### src/rtl/up_down_counter_4bit.sv
// ============================================================================
// Module   : up_down_counter_4bit
// Function : free-running WIDTH-bit up/down counter with async active-high reset.
//            Define UDC_TC_OUT_EN to add the combinational terminal-count TC output.
// Revision : 1.0  initial release
// ============================================================================
`default_nettype none

module up_down_counter_4bit #(
  parameter int WIDTH = 4
) (
  input  logic             CLK,
  input  logic             RESET,
  input  logic             UPDN,
`ifdef UDC_TC_OUT_EN
  output logic             TC,
`endif
  output logic [WIDTH-1:0] COUNT
);

  localparam logic [WIDTH-1:0] C_ONE = WIDTH'(1);

  logic [WIDTH-1:0] count_d;
  logic [WIDTH-1:0] count_q;

  // Both directions wrap naturally through the fixed register width.
  always_comb begin
    count_d = count_q;
    if (UPDN) count_d = count_q + C_ONE;
    else      count_d = count_q - C_ONE;
  end

  always_ff @(posedge CLK or posedge RESET) begin
    if (RESET) count_q <= '0;
    else       count_q <= count_d;
  end

  assign COUNT = count_q;

`ifdef UDC_TC_OUT_EN
  // Flags the value that is about to wrap in the currently selected direction.
  assign TC = UPDN ? (count_q == '1) : (count_q == '0);
`endif

endmodule

`default_nettype wire

### config.mk
export PLATFORM = asap7
export DESIGN_NAME = up_down_counter_4bit
export DESIGN_NICKNAME = d
export VERILOG_FILES = /design/src/rtl/up_down_counter_4bit.sv
export SDC_FILE = /design/constraint.sdc
export NUM_CORES = 1
export LEC_CHECK = 0
export BUFFER_PORTS_ARGS = -buffer_cell BUFx2_ASAP7_75t_R
export CAP_MARGIN = 20
export CORE_AREA = 1 1 5.1 5.3
export CORNER = BC
export CTS_CLUSTER_SIZE = 12
export DETAILED_ROUTE_END_ITERATION = 12
export DIE_AREA = 0 0 6.1 6.3
export GPL_TIMING_DRIVEN = 0
export PLACE_DENSITY = 0.4
export SYNTH_ARGS = -nofsm -noshare
export SYNTH_HDL_FRONTEND = slang
export SYNTH_SLANG_ARGS = --single-unit
### constraint.sdc
# times in ps, capacitances in fF
create_clock -name CLK -period 130 [get_ports CLK]
set_input_delay 19.5 -clock CLK [delete_from_list [all_inputs] [get_ports CLK]]
set_output_delay 19.5 -clock CLK [all_outputs]
set_load 3 [all_outputs]
### asap7_excerpts/config.mk
# From asap7/config.mk (excerpt)
# A value set with ?= is a default, which the design's own settings replace.
export DONT_USE_CELLS          = *x1p*_ASAP7* *xp*_ASAP7*
export DONT_USE_CELLS          += SDF* ICG*
export IO_PLACER_H             ?= M4
export IO_PLACER_V             ?= M5
export PLACE_DENSITY ?= 0.60
export MIN_ROUTING_LAYER       ?= M2
export MIN_CLK_ROUTING_LAYER   ?= M4
export MAX_ROUTING_LAYER       ?= M7
### asap7_excerpts/tech.lef
# From asap7/lef/asap7_tech_1x_201209.lef (excerpt)
LAYER M1
  TYPE ROUTING ;
  DIRECTION VERTICAL ;
  PITCH 0.036 ;
  WIDTH 0.018 ;
END M1
LAYER M2
  TYPE ROUTING ;
  DIRECTION HORIZONTAL ;
  WIDTH 0.018 ;
  PITCH 0.045 0.036 ;
END M2
LAYER M3
  TYPE ROUTING ;
  DIRECTION VERTICAL ;
  PITCH 0.036 ;
  WIDTH 0.018 ;
END M3
LAYER M4
  TYPE ROUTING ;
  DIRECTION HORIZONTAL ;
  PITCH 0.048 ;
  WIDTH 0.024 ;
END M4
LAYER M5
  TYPE ROUTING ;
  DIRECTION VERTICAL ;
  PITCH 0.048 ;
  WIDTH 0.024 ;
END M5
LAYER M6
  TYPE ROUTING ;
  DIRECTION HORIZONTAL ;
  PITCH 0.064 ;
  WIDTH 0.032 ;
END M6
LAYER M7
  TYPE ROUTING ;
  DIRECTION VERTICAL ;
  PITCH 0.064 ;
  WIDTH 0.032 ;
  TYPE ROUTING ;
  DIRECTION VERTICAL ;
END M7
# From asap7/lef/asap7sc7p5t_28_R_1x_220121a.lef (excerpt)
SITE asap7sc7p5t
  CLASS CORE ;
  SIZE 0.054 BY 0.270 ;
END asap7sc7p5t
### asap7_excerpts/setRC.tcl
# From asap7/setRC.tcl (excerpt)
# kohm/um and fF/um, for estimates until the routed wires are extracted.
set_layer_rc -layer M2 -resistance 4.62311E-02 -capacitance 1.84542E-01
set_layer_rc -layer M3 -resistance 3.63251E-02 -capacitance 1.53955E-01
set_layer_rc -layer M4 -resistance 2.03083E-02 -capacitance 1.89434E-01
set_layer_rc -layer M5 -resistance 1.93005E-02 -capacitance 1.71593E-01
set_layer_rc -layer M6 -resistance 1.18619E-02 -capacitance 1.76146E-01
set_layer_rc -layer M7 -resistance 1.25311E-02 -capacitance 1.47030E-01
set_wire_rc -signal -resistance 3.23151E-02 -capacitance 1.73323E-01
set_wire_rc -clock -resistance 5.13971E-02 -capacitance 1.44549E-01
### asap7_excerpts/cells.lib
/* An excerpt, not the whole library; the values are those that the flow read. Cells: for some kinds
   of gate, the type with the most instances after synthesis of run 1. It also covers part of the
   worst setup path after synthesis of run 1. Some of that path's arcs have their delay table, in
   full. Where several tables fit an arc's edges, the slowest sets its delay; tables that set no
   delay on this path are left out. The other tables are samples, cut to their first index points.
   Units and nominal conditions, the same in each file, are given once. Everything else is left out.
   */
/* asap7/lib/NLDM/asap7sc7p5t_INVBUF_RVT_FF_nldm_220122.lib.gz */
library (asap7sc7p5t_INVBUF_RVT_FF_nldm_211120) {
  delay_model : table_lookup;
  capacitive_load_unit (1,ff);
  leakage_power_unit : "1pW";
  time_unit : "1ps";
  voltage_unit : "1V";
  nom_temperature : 0;
  nom_voltage : 0.77;
  operating_conditions (PVT_0P77V_0C) {
    process : 1;
    temperature : 0;
    voltage : 0.77;
  }
  lu_table_template (delay_template_7x7_x1) {
    variable_1 : input_net_transition;
    variable_2 : total_output_net_capacitance;
  }
  cell (INVx2_ASAP7_75t_R) {
    area : 0.05832;
    leakage_power () {
      value : 65.2324;
    }
    pin (Y) {
      direction : output;
      function : "!A";
      max_capacitance : 92.16;
      timing () {
        related_pin : "A";
        timing_sense : negative_unate;
        timing_type : combinational;
        cell_fall (delay_template_7x7_x1) {
          index_1 ("5, 10, 20, 40, 80, 160, 320");
          index_2 ("1.44, 2.88, 5.76, 11.52, 23.04, 46.08, 92.16");
          values ( \
            "4.47426, 6.20442, 9.5891, 16.3103, 29.6125, 56.3383, 109.688", \
            "5.5889, 7.70026, 11.1566, 17.8942, 31.1912, 57.9566, 111.218", \
            "7.02784, 9.84565, 14.151, 21.0103, 34.3626, 60.9401, 114.352", \
            "8.81972, 12.6278, 18.3764, 26.9845, 40.8532, 67.3162, 120.692", \
            "10.8972, 15.9492, 23.5895, 35.3561, 52.8341, 80.2448, 133.61", \
            "13.0908, 19.7824, 30.0078, 45.5245, 69.041, 104.484, 160.105", \
            "14.6247, 23.7224, 37.5652, 58.4144, 90.0868, 136.842, 207.862" \
          );
        }
      }
    }
    pin (A) {
      direction : input;
      capacitance : 1.32045;
    }
  }
}
/* asap7/lib/NLDM/asap7sc7p5t_SIMPLE_RVT_FF_nldm_211120.lib.gz */
library (asap7sc7p5t_SIMPLE_RVT_FF_nldm_250407) {
  lu_table_template (delay_template_7x7) {
    variable_1 : input_net_transition;
    variable_2 : total_output_net_capacitance;
  }
  cell (FAx1_ASAP7_75t_R) {
    area : 0.20412;
    cell_leakage_power : 145.43;
    leakage_power () {
      value : 145.43;
    }
    pin (CON) {
      direction : output;
      function : "(!A * !B) + (!A * !CI) + (!B * !CI)";
      max_capacitance : 46.08;
      timing () {
        related_pin : "B";
        timing_sense : negative_unate;
        timing_type : combinational;
        when : "(!A * CI)";
        cell_rise (delay_template_7x7) {
          index_1 ("5, 10, 20, 40, 80, 160, 320");
          index_2 ("0.72, 1.44, 2.88, 5.76, 11.52, 23.04, 46.08");
          values ( \
            "14.9759, 18.8182, 26.2972, 41.0202, 70.279, 128.663, 245.347", \
            "16.3148, 20.2073, 27.7432, 42.5337, 71.8352, 130.242, 246.927", \
            "19.2649, 23.1567, 30.7468, 45.6211, 74.9843, 133.427, 250.156", \
            "24.4961, 29.095, 36.9912, 51.918, 81.3386, 139.82, 256.619", \
            "31.6941, 37.6216, 47.7828, 64.6741, 94.174, 152.795, 269.568", \
            "41.9526, 49.5705, 62.6041, 84.5851, 119.745, 178.89, 295.66", \
            "57.4258, 66.7997, 83.5005, 111.883, 157.553, 229.452, 348.176" \
          );
        }
      }
    }
    pin (SN) {
      direction : output;
      function : "(A * B * !CI) + (A * !B * CI) + (!A * B * CI) + (!A * !B * !CI)";
      max_capacitance : 46.08;
    }
    pin (A) {
      direction : input;
      capacitance : 2.04328;
    }
    pin (B) {
      direction : input;
      capacitance : 2.24198;
    }
    pin (CI) {
      direction : input;
      capacitance : 1.65129;
    }
  }
  cell (OR4x1_ASAP7_75t_R) {
    area : 0.10206;
    cell_leakage_power : 68.2901;
    leakage_power () {
      value : 68.2901;
    }
    pin (Y) {
      direction : output;
      function : "(A) + (B) + (C) + (D)";
      max_capacitance : 46.08;
    }
    pin (A) {
      direction : input;
      capacitance : 0.65693;
    }
    pin (B) {
      direction : input;
      capacitance : 0.613645;
    }
    pin (C) {
      direction : input;
      capacitance : 0.612334;
    }
    pin (D) {
      direction : input;
      capacitance : 0.630443;
    }
  }
  cell (XNOR2x2_ASAP7_75t_R) {
    area : 0.16038;
    cell_leakage_power : 154.365;
    leakage_power () {
      value : 154.365;
    }
    pin (Y) {
      direction : output;
      function : "(A * B) + (!A * !B)";
      max_capacitance : 92.16;
      timing () {
        related_pin : "B";
        timing_sense : negative_unate;
        timing_type : combinational;
        when : "!A";
        cell_fall (delay_template_7x7) {
          index_1 ("5, 10, 20, 40, 80, 160, 320");
          index_2 ("1.44, 2.88, 5.76, 11.52, 23.04, 46.08, 92.16");
          values ( \
            "24.56, 27.1547, 31.4057, 38.8004, 52.5193, 79.3931, 132.907", \
            "25.7601, 28.3497, 32.6001, 39.9901, 53.7281, 80.5736, 134.113", \
            "27.6704, 30.2613, 34.5213, 41.9206, 55.6373, 82.525, 136.033", \
            "30.3133, 32.8804, 37.1038, 44.4967, 58.2212, 85.0833, 138.608", \
            "34.0129, 36.5606, 40.8017, 48.1692, 61.8567, 88.7215, 142.259", \
            "38.8308, 41.4018, 45.6585, 53.0398, 66.7461, 93.5975, 147.034", \
            "44.7823, 47.3656, 51.6344, 59.0338, 72.7726, 99.6366, 153.142" \
          );
        }
      }
    }
    pin (A) {
      direction : input;
      capacitance : 1.08224;
    }
    pin (B) {
      direction : input;
      capacitance : 1.01434;
    }
  }
}
/* asap7/lib/NLDM/asap7sc7p5t_SEQ_RVT_FF_nldm_220123.lib */
library (asap7sc7p5t_SEQ_RVT_FF_nldm_220123) {
  power_lut_template (passive_power_template_7x1) {
    variable_1 : input_transition_time;
  }
  cell (DFFASRHQNx1_ASAP7_75t_R) {
    area : 0.37908;
    leakage_power () {
      value : 190.671;
    }
    pin (QN) {
      direction : output;
      function : "IQN";
      max_capacitance : 46.08;
    }
    pin (CLK) {
      direction : input;
      capacitance : 0.503152;
      internal_power () {
        when : "(!D * !RESETN * !SETN * !QN)";
        rise_power (passive_power_template_7x1) {
          index_1 ("5, 10, 20");
          values ( \
            "0.3345, 0.32966, 0.324972" \
          );
        }
      }
    }
    pin (D) {
      direction : input;
      capacitance : 0.623429;
    }
    pin (RESETN) {
      direction : input;
      capacitance : 0.802909;
    }
    pin (SETN) {
      direction : input;
      capacitance : 1.16446;
    }
    ff (IQN,IQNN) {
      clear : "!SETN";
      clocked_on : "CLK";
      next_state : "!D";
      preset : "!RESETN";
    }
  }
}
* Word-level counts from Yosys, hierarchy flattened
Cells that the tools add are included.
** Storage, ports and cells
- Bits in registers :: 4
- Word-level logic and storage cells :: 4
** Cells by class
- Mux-type cells :: 1
- Add/sub/neg operators :: 2
** Operator list (number)
- $add A4 B1 Y4 const B :: 1
- $mux W4 :: 1
- $sub A4 B1 Y4 const B :: 1

* Depth between registers and ports, before layout
Gate-level depths: netlist of run 1.
- Depth after elaboration :: 2
- Gate-level depth with buffers :: 4

* Worst setup path after synthesis of run 1
No wires, ideal clock.
- Path kind :: reg-to-reg
- From :: register count_q[0] (netlist: COUNT[0])
- To :: register count_q[2] (netlist: COUNT[2])
- Arrival :: 127.2 ps
- Required time :: 115.3 ps
- Period minus slack after synthesis :: 141.9 ps
- Setup slack :: -11.9 ps
- Path buffers :: 0
- Cell stages (with the launch flop) :: 5
- Path through :: DFFASRHQNx1 > INVx2 > FAx1 > XNOR2x2 > XNOR2x2
** On the way
- Cells in the longest elaborated chain, start to end :: 2
- Elaborated cells between the ends (all ways) :: 3
** RTL lines
- start: declaration :: RTL line 24 : logic [WIDTH-1:0] count_q;
- start signal: assignment :: RTL line 35 : else count_q <= count_d;
- $sub A4 B1 Y4 or $add A4 B1 Y4 (tied branches) :: RTL line 30, 29
- $mux W4 (*) :: RTL line 29 : if (UPDN) count_d = count_q + C_ONE;
- net count_d[2] :: RTL line 23 : logic [WIDTH-1:0] count_d;
The timed path passes the listed nets; every way through them passes the cells marked *.

* Final worst setup path of run 1
Ends and elaborated chain as after synthesis.

* The excerpt's cells in the synthesized netlist of run 1
** Instances and area
- DFFASRHQNx1 :: number 4, total area 1.516 um2
- INVx2 :: number 3, total area 0.175 um2
- XNOR2x2 :: number 2, total area 0.321 um2
- OR4x1 :: number 2, total area 0.204 um2
- FAx1 :: number 1, total area 0.204 um2
- other types (5) :: number 7, total area 0.525 um2
- total :: number 19, total area 2.945 um2

* Slew, load and delay along the worst setup path after synthesis of run 1
No wires, ideal clock.
** Start of the path
- Path kind :: reg-to-reg
- Launch clock arrival :: 0.0 ps
** Arc by arc
- DFFASRHQNx1 :: timing arc CLK to QN, edge in and out rise to rise, slew at the input 0.0 ps, load 2.54 fF, cell delay 43.4 ps
- INVx2 :: timing arc A to Y, edge in and out rise to fall, slew at the input 25.3 ps, load 5.85 fF, cell delay 15.4 ps
- FAx1 :: timing arc B to CON, edge in and out fall to rise, slew at the input 19.5 ps, load 1.01 fF, cell delay 20.7 ps
- XNOR2x2 :: timing arc B to Y, edge in and out rise to fall, slew at the input 29.3 ps, load 0.92 fF, cell delay 28.0 ps
- XNOR2x2 :: timing arc B to Y, edge in and out fall to rise, slew at the input 7.5 ps, load 0.62 fF, cell delay 19.7 ps
** End of the path
- Arrival :: 127.2 ps
- Required time :: 115.3 ps
- Setup slack :: -11.9 ps

==> impl_metrics.env, run 1 <==
export IMPL_status="finished, violations left"
export IMPL_failed_checks="setup timing"
export IMPL_p_sw_frac=0.3552
export IMPL_rr_startpoint="COUNT[0]$_DFF_PP0_"
export IMPL_peakVddDrop_mv=8.981
export IMPL_syn2layout_area_growth_pct=61.89
export IMPL_power_mw=0.2537
export IMPL_grt_pass1_wl_um=97
export IMPL_whs_ps=8.882
export IMPL_stdcell_area_um2=4.768
export IMPL_ios=7
export IMPL_p_int_mw=0.1636
export IMPL_period_share=1.052
export IMPL_power_density_nw_per_um2=53210
export IMPL_die_h_um=6.300
export IMPL_clock_sinks=4
export IMPL_htree_levels=1
export IMPL_yosysWarnings=1
export IMPL_drtAntennaViolNets=0
export IMPL_dr_total_vias=185
export IMPL_grt_pass1_vias=216
export IMPL_max_clock_path_buffers=2
export IMPL_overflow=0
export IMPL_grt_max_degree=5
export IMPL_cts_tree="done"
export IMPL_antenna_cells=0
export IMPL_wire_per_inst_um=0.8413
export IMPL_path_clk_slew_ps=7
export IMPL_synth_area_um2=2.945
export IMPL_combPwrFrac=0.463
export IMPL_cts_inserted_buffers=3
export IMPL_drtPass1Iterations=2
export IMPL_r2r_slack_ps=-7
export IMPL_p_sw_mw=0.09012
export IMPL_largest_reg_flops=4
export IMPL_initialDrtViolationCount=1
export IMPL_path_max_fanout=3
export IMPL_setup_ws_ps=-6.715
export IMPL_finClkSkew_ps=0.7458
export IMPL_drv_cap=0
export IMPL_arrival_ps=148
export IMPL_cts_root_buf="BUFx2"
export IMPL_worst_setup_path_start_kind="register"
export IMPL_placement_rows=15
export IMPL_end_kind="register"
export IMPL_p_leak_nw=2.209
export IMPL_syn_avg_cell_area_um2=0.1550
export IMPL_p_clk_frac=0.191
export IMPL_dieArea_um2=38.43
export IMPL_yosysUniqueCellTypes=10
export IMPL_hold_class="in -> async"
export IMPL_timing_rr_end="COUNT[2]$_DFF_PP0_"
export IMPL_coreArea_um2=16.40
export IMPL_setup_tns_ps=-6.715
export IMPL_worstSetupPathType="reg -> reg"
export IMPL_synth_seq_cells=4
export IMPL_route_m4_wl_um=4
export IMPL_pwr_share_seq=0.346
export IMPL_synth_seq_area_share=0.5149
export IMPL_viasPerCell=2.937
export IMPL_grtUsageTotal=0.02272
export IMPL_slew_limit_headroom=0.9093
export IMPL_nets=39
export IMPL_place_gp_congestion=0.4840
export IMPL_place_inst=58
export IMPL_period_needed_ps=136.7
export IMPL_start_util=0.1796
export IMPL_drt_drc_violations_left=0
export IMPL_wirelength_um=53
export IMPL_final_common_cell="BUFx2"
export IMPL_route_m3_wl_um=20
export IMPL_drive_gt1_frac=0.5455
export IMPL_rr_worst_depth=4
export IMPL_clk_latency_ps=25
export IMPL_fp_dieW_um=6.100
export IMPL_cp_data_required_time_ps=142
export IMPL_m2_length_um=25
export IMPL_io_buffer_count=6
export IMPL_fmax_mhz=7315
export IMPL_syn_inst=19
export IMPL_hpwl_um=42.90
export IMPL_post_dp_cell_area_um2=4.389
export IMPL_slew_violations=0
export IMPL_worst_slew_pin_slew_ps=29.01
export IMPL_layout_common_cells="BUFx2 (10), DFFASRHQNx1 (4), TIEHIx1 (4), INVx2 (3), INVx1 (3)"
export IMPL_final_hold_violation_count=0
export IMPL_setup_violations_final=1
export IMPL_final_cell_count_no_fill=63
export IMPL_rsz0062_at_grt="true"
critical path: stages, from the launching register on:
cell	delay, ps
DFFASRHQNx1	45
INVx2	11
FAx1	19
XNOR2x2	28
XNOR2x2	20
per-layer routing:
metal  track usage  vias to the layer above  share of wire
M7               0                        -              0
M6               0                        0              0
M5         0.02612                        0          0.057
M4         0.01032                        4          0.075
M3         0.03092                        9           0.38
M2         0.04835                       98           0.47
M1               -                       74              -
worst max path at each step:
stage	start	endpoint	depth (start not counted)
5_1_grt	COUNT[0]$_DFF_PP0_	COUNT[2]$_DFF_PP0_	4
3_5_place_dp	COUNT[0]$_DFF_PP0_	COUNT[2]$_DFF_PP0_	4
4_1_cts	COUNT[0]$_DFF_PP0_	COUNT[2]$_DFF_PP0_	4
2_1_floorplan	COUNT[0]$_DFF_PP0_	COUNT[2]$_DFF_PP0_	4
3_3_place_gp	COUNT[0]$_DFF_PP0_	COUNT[2]$_DFF_PP0_	4
6_report	COUNT[0]$_DFF_PP0_	COUNT[2]$_DFF_PP0_	4
cells in the mapped netlist:
library cell  instances  area [um2]
TIEHIx1               1     0.04374
OR4x1                 2      0.2041
DFFASRHQNx1           4       1.516
INVx1                 3      0.1312
FAx1                  1      0.2041
INVx2                 3      0.1750
INVx4                 1     0.08748
XNOR2x1               1      0.1750
XNOR2x2               2      0.3208
AND2x2                1     0.08748
cells by family after synthesis:
kind of cell,Yosys count,share of synthesized area
buffers and inverters,7,0.1337
other,1,0.01485
DFF,4,0.5149
xor gates and xnor gates,3,0.1683
adders and majority gates,1,0.06931
and+or+nand+nor,3,0.09901
area by class of cell:
cell class / count / area (um2)
Fill cell: 90 / 11.63
Sequential cell: 4 / 1.516
Multi-Input combinational cell: 7 / 0.9914
Tap cell: 30 / 0.8748
Timing Repair Buffer: 8 / 0.5978
Inverter: 7 / 0.3937
Clock buffer: 3 / 0.2187
Tie cell: 4 / 0.1750
power groups by stage:
stage               Combinational, mW  Sequential (mW)  Clock [mW]
floorplan                      0.0905           0.0866           0
global placement                0.117           0.0885           0
detailed placement              0.119           0.0877           0
CTS                             0.119           0.0882      0.0497
global route                    0.124           0.0891      0.0517
finish                          0.118           0.0878      0.0484
stage by stage:
stage	utilization	setup WS (ps)
CTS	0.2907	-8.067
global placement	0.2676	-8.623
detailed placement	0.2676	-10.92
floorplan	-	-10.06
global route	0.2907	-12.38
finish	0.2907	-6.715
what timing repair did:
| item | in CTS | in global routing |
|---|---|---|
| pin swaps | 0 | 1 |
| gates resized for setup | 0 | 0 |
| hold buffers | 1 | 0 |
| setup endpoints to repair | 1 | 2 |
| hold endpoints to repair | 4 | 0 |
| setup buffers | 1 | 0 |
Note: power is estimated with default switching activity, not from simulation.
==> run 2: changes to the inputs <==
--- a/config.mk
+++ b/config.mk
@@ -5,15 +5,15 @@
 export SDC_FILE = /design/constraint.sdc
 export NUM_CORES = 1
 export LEC_CHECK = 0
-export BUFFER_PORTS_ARGS = -buffer_cell BUFx2_ASAP7_75t_R
 export CAP_MARGIN = 20
 export CORE_AREA = 1 1 5.1 5.3
 export CORNER = BC
 export CTS_CLUSTER_SIZE = 12
 export DETAILED_ROUTE_END_ITERATION = 12
 export DIE_AREA = 0 0 6.1 6.3
+export DONT_BUFFER_PORTS = 1
 export GPL_TIMING_DRIVEN = 0
-export PLACE_DENSITY = 0.4
+export PLACE_DENSITY = 0.35
 export SYNTH_ARGS = -nofsm -noshare
 export SYNTH_HDL_FRONTEND = slang
 export SYNTH_SLANG_ARGS = --single-unit
==> run 2 against run 1 <==
Against the previous run:
- the flow still finishes with violations (setup timing)
- core utilization down 2.8 points
- sequential cell count unchanged
- hold slack worse by 3.8 ps
- via count down 10%
- largest cell class unchanged
- final cell count down 9.5%
- sequential power about the same
- critical path depth unchanged
- largest power group unchanged
- critical endpoint unchanged
- clock skew about the same
- total power down 8.5%
- clock power about the same
- wire length down 15%
==> impl_metrics.env, run 2 (same netlist as run 1, synthesis figures left out) <==
export IMPL_drt_drc_violations_left=0
export IMPL_drtAntennaViolNets=0
export IMPL_cts_repair_resized=0
export IMPL_wire_per_inst_um=0.7895
export IMPL_path_max_fanout=3
export IMPL_fp_dieW_um=6.100
export IMPL_setup_ws_ps=-16.81
export IMPL_clk_latency_ps=25
export IMPL_layout_common_cells="BUFx2 (5), DFFASRHQNx1 (4), TIEHIx1 (4), INVx2 (3), INVx1 (3)"
export IMPL_largest_reg_flops=4
export IMPL_worstSetupPathType="reg -> reg"
export IMPL_grt_pass1_vias=181
export IMPL_grt_pass1_wl_um=78
export IMPL_overflow=0
export IMPL_p_leak_nw=1.825
export IMPL_htree_levels=1
export IMPL_power_density_nw_per_um2=53790
export IMPL_period_share=1.129
export IMPL_viasPerCell=2.912
export IMPL_fmax_mhz=6811
export IMPL_hold_class="in -> async"
export IMPL_clock_sinks=4
export IMPL_finClkSkew_ps=0.7369
export IMPL_worst_slew_pin_slew_ps=32.57
export IMPL_antenna_cells=0
export IMPL_setup_violations_final=2
export IMPL_max_clock_path_buffers=2
export IMPL_wirelength_um=45
export IMPL_cts_tree="done"
export IMPL_crit_chain="INVx2, FAx1, XNOR2x2, XNOR2x2"
export IMPL_hpwl_um=37.90
export IMPL_whs_ps=5.074
export IMPL_period_needed_ps=146.8
export IMPL_rsz0062_at_grt="true"
export IMPL_drtPass1Iterations=2
export IMPL_place_gp_congestion=0.4815
export IMPL_path_clk_slew_ps=7
export IMPL_end_kind="register"
export IMPL_dieArea_um2=38.43
export IMPL_failed_checks="setup timing"
export IMPL_crit_slowest_cell="DFFASRHQNx1"
export IMPL_io_buffer_count=0
export IMPL_ios=7
export IMPL_status="finished, violations left"
export IMPL_grt_max_degree=5
export IMPL_grtUsageTotal=0.01887
export IMPL_pre_cts_ws_ps=-15.72
export IMPL_cp_data_required_time_ps=141
export IMPL_cts_inserted_buffers=3
export IMPL_cp_num_buf_inv=1
export IMPL_final_hold_violation_count=0
export IMPL_coreArea_um2=16.40
export IMPL_fillers=86
export IMPL_drive_gt1_frac=0.4444
export IMPL_arrival_ps=158
export IMPL_final_common_cell="BUFx2"
export IMPL_placement_rows=15
export IMPL_cp_top_family="XOR/XNOR gates"
export IMPL_slew_violations=0
export IMPL_postCtsSetupBuffers=0
export IMPL_nets=33
export IMPL_slew_limit_headroom=0.8982
export IMPL_peakVddDrop_mv=11.49
export IMPL_die_h_um=6.300
export IMPL_crit_path_max_incr_delay_ps=47
export IMPL_initialDrtViolationCount=1
export IMPL_worst_setup_path_start_kind="register"
export IMPL_critPathMostFrequentCell="XNOR2x2"
export IMPL_syn2layout_area_growth_pct=46.54
export IMPL_drv_cap=0
export IMPL_start_util=0.1796
export IMPL_cts_root_buf="BUFx2"
export IMPL_dr_total_vias=166
## run 2: cell count changes in the layout (fill, tap and decap cells not counted), sizes merged
cell / before / now
BUF: 11 / 5
## run 2: worst paths after layout
path	end	slack, ps	depth (start not counted)	startpoint
max in group asynchronous	COUNT[1]$_DFF_PP0_	114	3	RESET
hold / removal	COUNT[0]$_DFF_PP0_	5	3	RESET
hold reg to reg	COUNT[0]$_DFF_PP0_	37	0	COUNT[0]$_DFF_PP0_
setup / recovery	COUNT[2]$_DFF_PP0_	-17	4	COUNT[0]$_DFF_PP0_
setup reg to reg	COUNT[2]$_DFF_PP0_	-17	4	COUNT[0]$_DFF_PP0_
min in group CLK	COUNT[1]$_DFF_PP0_	5	3	UPDN
## run 2: metrics by stage
step / util / total power, mW / instance area [um2] / instances / TNS [ps]
6_report: 0.2631 / 0.2321 / 4.316 / 57 / -18.16
3_5_place_dp: 0.2409 / 0.1845 / 3.951 / 52 / -15.85
3_3_place_gp: 0.2409 / 0.1844 / 3.951 / 52 / -15.53
2_1_floorplan: - / 0.1771 / 3.076 / 22 / -10.06
4_1_cts: 0.2631 / 0.2346 / 4.316 / 57 / -18.18
5_1_grt: 0.2631 / 0.2426 / 4.316 / 57 / -23.44
## run 2: final cells by class
cell class	instances	area [um2]	area share
tie cells	4	0.1750	0.04054
repair buffers	2	0.1458	0.03378
inverters	7	0.3937	0.09122
clock buffers	3	0.2187	0.05068
multi-input cells	7	0.9914	0.2297
well taps	30	0.8748	0.2027
flip-flops and latches	4	1.516	0.3514
## run 2: what timing repair did
action	in CTS	in global routing
endpoints found under the setup margin	2	2
hold endpoints to repair	4	0
pin swaps	0	0
hold buffers	2	0
## run 2: layer usage
metal	track usage	wire length, um	vias to the layer above
M7	0	0	-
M6	0	0	0
M5	0.01306	2	0
M4	0.02408	7	4
M3	0.02766	16	12
M2	0.03189	18	88
M1	-	-	62
## run 2: power breakdown
| part | internal [mW] | switching, mW |
|---|---|---|
| registers | 0.0754 | 0.0121 |
| clock network | 0.0303 | 0.0181 |
| logic | 0.0424 | 0.0539 |
| total | 0.148 | 0.0840 |
## run 2: tightest hold or removal path, cell delays in order
cell   delay (ps)
BUFx2          10
INVx1           4
BUFx2          15
==> run 3: changes to the inputs <==
--- a/config.mk
+++ b/config.mk
@@ -5,7 +5,9 @@
 export SDC_FILE = /design/constraint.sdc
 export NUM_CORES = 1
 export LEC_CHECK = 0
-export CAP_MARGIN = 20
+export CAP_MARGIN = 30
+export CELL_PAD_IN_SITES_DETAIL_PLACEMENT = 0
+export CELL_PAD_IN_SITES_GLOBAL_PLACEMENT = 1
 export CORE_AREA = 1 1 5.1 5.3
 export CORNER = BC
 export CTS_CLUSTER_SIZE = 12
@@ -13,7 +15,7 @@
 export DIE_AREA = 0 0 6.1 6.3
 export DONT_BUFFER_PORTS = 1
 export GPL_TIMING_DRIVEN = 0
-export PLACE_DENSITY = 0.35
+export PLACE_DENSITY = 0.49
 export SYNTH_ARGS = -nofsm -noshare
 export SYNTH_HDL_FRONTEND = slang
 export SYNTH_SLANG_ARGS = --single-unit
==> run 3 against run 2 <==
Against the previous run:
- the run still ends with setup timing unresolved
- design area is the same
- die area is the same
- global-route usage is essentially flat
- sequential power grew 0.9%
- sequential share of layout area is the same
- critical path type unchanged
- highest routed layer unchanged
==> impl_metrics.env, run 3 (same netlist as run 1, synthesis figures left out) <==
export IMPL_slew_violations=0
export IMPL_layout_common_cells="BUFx2 (5), DFFASRHQNx1 (4), TIEHIx1 (4), INVx2 (3), INVx1 (3)"
export IMPL_path_max_fanout=3
export IMPL_htree_levels=1
export IMPL_r2r_slack_ps=-16
export IMPL_failed_checks="setup timing"
export IMPL_grt_pass1_wl_um=78
export IMPL_stdcell_area_um2=4.316
export IMPL_antenna_cells=0
export IMPL_arrival_ps=158
export IMPL_period_share=1.123
export IMPL_drv_cap=0
export IMPL_wirelength_um=46
export IMPL_path_clk_slew_ps=7
export IMPL_max_clock_path_buffers=2
export IMPL_clock_sinks=4
export IMPL_ios=7
export IMPL_drive_gt1_frac=0.4444
export IMPL_clk_latency_ps=25
export IMPL_rsz0062_at_grt="true"
export IMPL_m2_length_um=19
export IMPL_nets=33
export IMPL_drt_drc_violations_left=0
export IMPL_dr_total_vias=166
export IMPL_grt_pass1_vias=193
export IMPL_finClkSkew_ps=0.7775
export IMPL_crit_slowest_cell="DFFASRHQNx1"
export IMPL_p_leak_nw=1.825
export IMPL_grtUsageTotal=0.01866
export IMPL_period_needed_ps=145.9
export IMPL_cts_inserted_buffers=3
export IMPL_dieArea_um2=38.43
export IMPL_hpwl_um=38.80
export IMPL_grt_max_degree=5
export IMPL_grt_use_m4=0.01720
export IMPL_use_m3=0.02197
export IMPL_cp_data_required_time_ps=142
export IMPL_wire_per_inst_um=0.8070
export IMPL_route_m3_wl_um=18
export IMPL_syn2layout_area_growth_pct=46.54
export IMPL_fmax_mhz=6853
export IMPL_slew_limit_headroom=0.8992
export IMPL_setup_violations_final=2
export IMPL_cts_repair_resized=0
export IMPL_drtAntennaViolNets=0
export IMPL_largest_reg_flops=4
export IMPL_rr_startpoint="COUNT[0]$_DFF_PP0_"
export IMPL_crit_chain="INVx2, FAx1, XNOR2x2, XNOR2x2"
export IMPL_final_common_cell="BUFx2"
export IMPL_rr_worst_depth=4
export IMPL_top_usage_layer="M2"
export IMPL_critPathMostFrequentCell="XNOR2x2"
export IMPL_status="finished, violations left"
export IMPL_setup_ws_ps=-15.93
export IMPL_grt_use_m2=0.03795
export IMPL_postCtsSetupBuffers=0
export IMPL_cts_root_buf="BUFx2"
export IMPL_post_dp_cell_area_um2=3.951
export IMPL_fillers=89
export IMPL_die_h_um=6.300
export IMPL_worst_setup_path_start_kind="register"
export IMPL_place_inst=52
export IMPL_coreArea_um2=16.40
export IMPL_whs_ps=5.362
export IMPL_end_kind="register"
export IMPL_final_cell_count_no_fill=57
export IMPL_crit_path_max_incr_delay_ps=47
export IMPL_peakVddDrop_mv=9.262
export IMPL_worstSetupPathType="reg -> reg"
export IMPL_cts_tree="done"
export IMPL_start_util=0.1796
export IMPL_place_gp_congestion=0.4824
export IMPL_timing_rr_end="COUNT[2]$_DFF_PP0_"
export IMPL_route_m4_wl_um=7
export IMPL_initialDrtViolationCount=2
export IMPL_power_mw=0.2332
export IMPL_worst_slew_pin_slew_ps=32.27
export IMPL_final_hold_violation_count=0
export IMPL_hold_class="in -> async"
export IMPL_fp_dieW_um=6.100
export IMPL_placement_rows=15
export IMPL_power_density_nw_per_um2=54040
export IMPL_overflow=0
export IMPL_viasPerCell=2.912
export IMPL_io_buffer_count=0
export IMPL_drtPass1Iterations=2
## run 3: cell counts in the layout (fill, tap and decap cells not counted)
Identical to the previous run, type by type.
## run 3: critical path: cells and delay by family (launching register included)
kind                       cells  cell delay, ps
DFF                            1              47
adders and majority gates      1              21
xor gates and xnor gates       2              48
buffers and inverters          1              16
## run 3: where the power goes
group          internal, mW  total (mW)  leakage, nW  switching, mW
logic                0.0424      0.0963         1.19         0.0539
registers            0.0754      0.0883        0.500         0.0129
clock network        0.0304      0.0486        0.130         0.0182
total                 0.148       0.233         1.82         0.0850
## run 3: what timing repair did
action                     in CTS  in global routing
pin swaps                       0                  0
hold buffers                    2                  0
hold endpoints to repair        4                  0
setup endpoints to repair       2                  2
cloned                          0                  0
## run 3: cell type report
class | instances | area [um2] | share of cell area
clock buffers | 3 | 0.2187 | 0.05068
inverters | 7 | 0.3937 | 0.09122
multi-input cells | 7 | 0.9914 | 0.2297
flip-flops and latches | 4 | 1.516 | 0.3514
well taps | 30 | 0.8748 | 0.2027
tie cells | 4 | 0.1750 | 0.04054
repair buffers | 2 | 0.1458 | 0.03378
## run 3: per-stage QoR
step / util / TNS, ps / worst slack (ps)
after floorplan: - / -10.06 / -10.06
after global placement: 0.2409 / -14.60 / -14.49
after detailed placement: 0.2409 / -15.79 / -15.67
after CTS: 0.2631 / -17.75 / -15.92
after global routing: 0.2631 / -23.97 / -18.71
final: 0.2631 / -17.61 / -15.93
## run 3: worst max path at each step
stage	from	to
finish	COUNT[0]$_DFF_PP0_	COUNT[2]$_DFF_PP0_
global route	COUNT[0]$_DFF_PP0_	COUNT[2]$_DFF_PP0_
CTS	COUNT[0]$_DFF_PP0_	COUNT[2]$_DFF_PP0_
detailed placement	COUNT[0]$_DFF_PP0_	COUNT[2]$_DFF_PP0_
global placement	COUNT[0]$_DFF_PP0_	COUNT[2]$_DFF_PP0_
floorplan	COUNT[0]$_DFF_PP0_	COUNT[2]$_DFF_PP0_
## run 3: routing by layer
metal / share of wire / vias to the layer above
M1: - / 62
M6: 0 / 0
M2: 0.41 / 91
M3: 0.39 / 11
M7: 0 / -
M4: 0.15 / 2
M5: 0.043 / 0
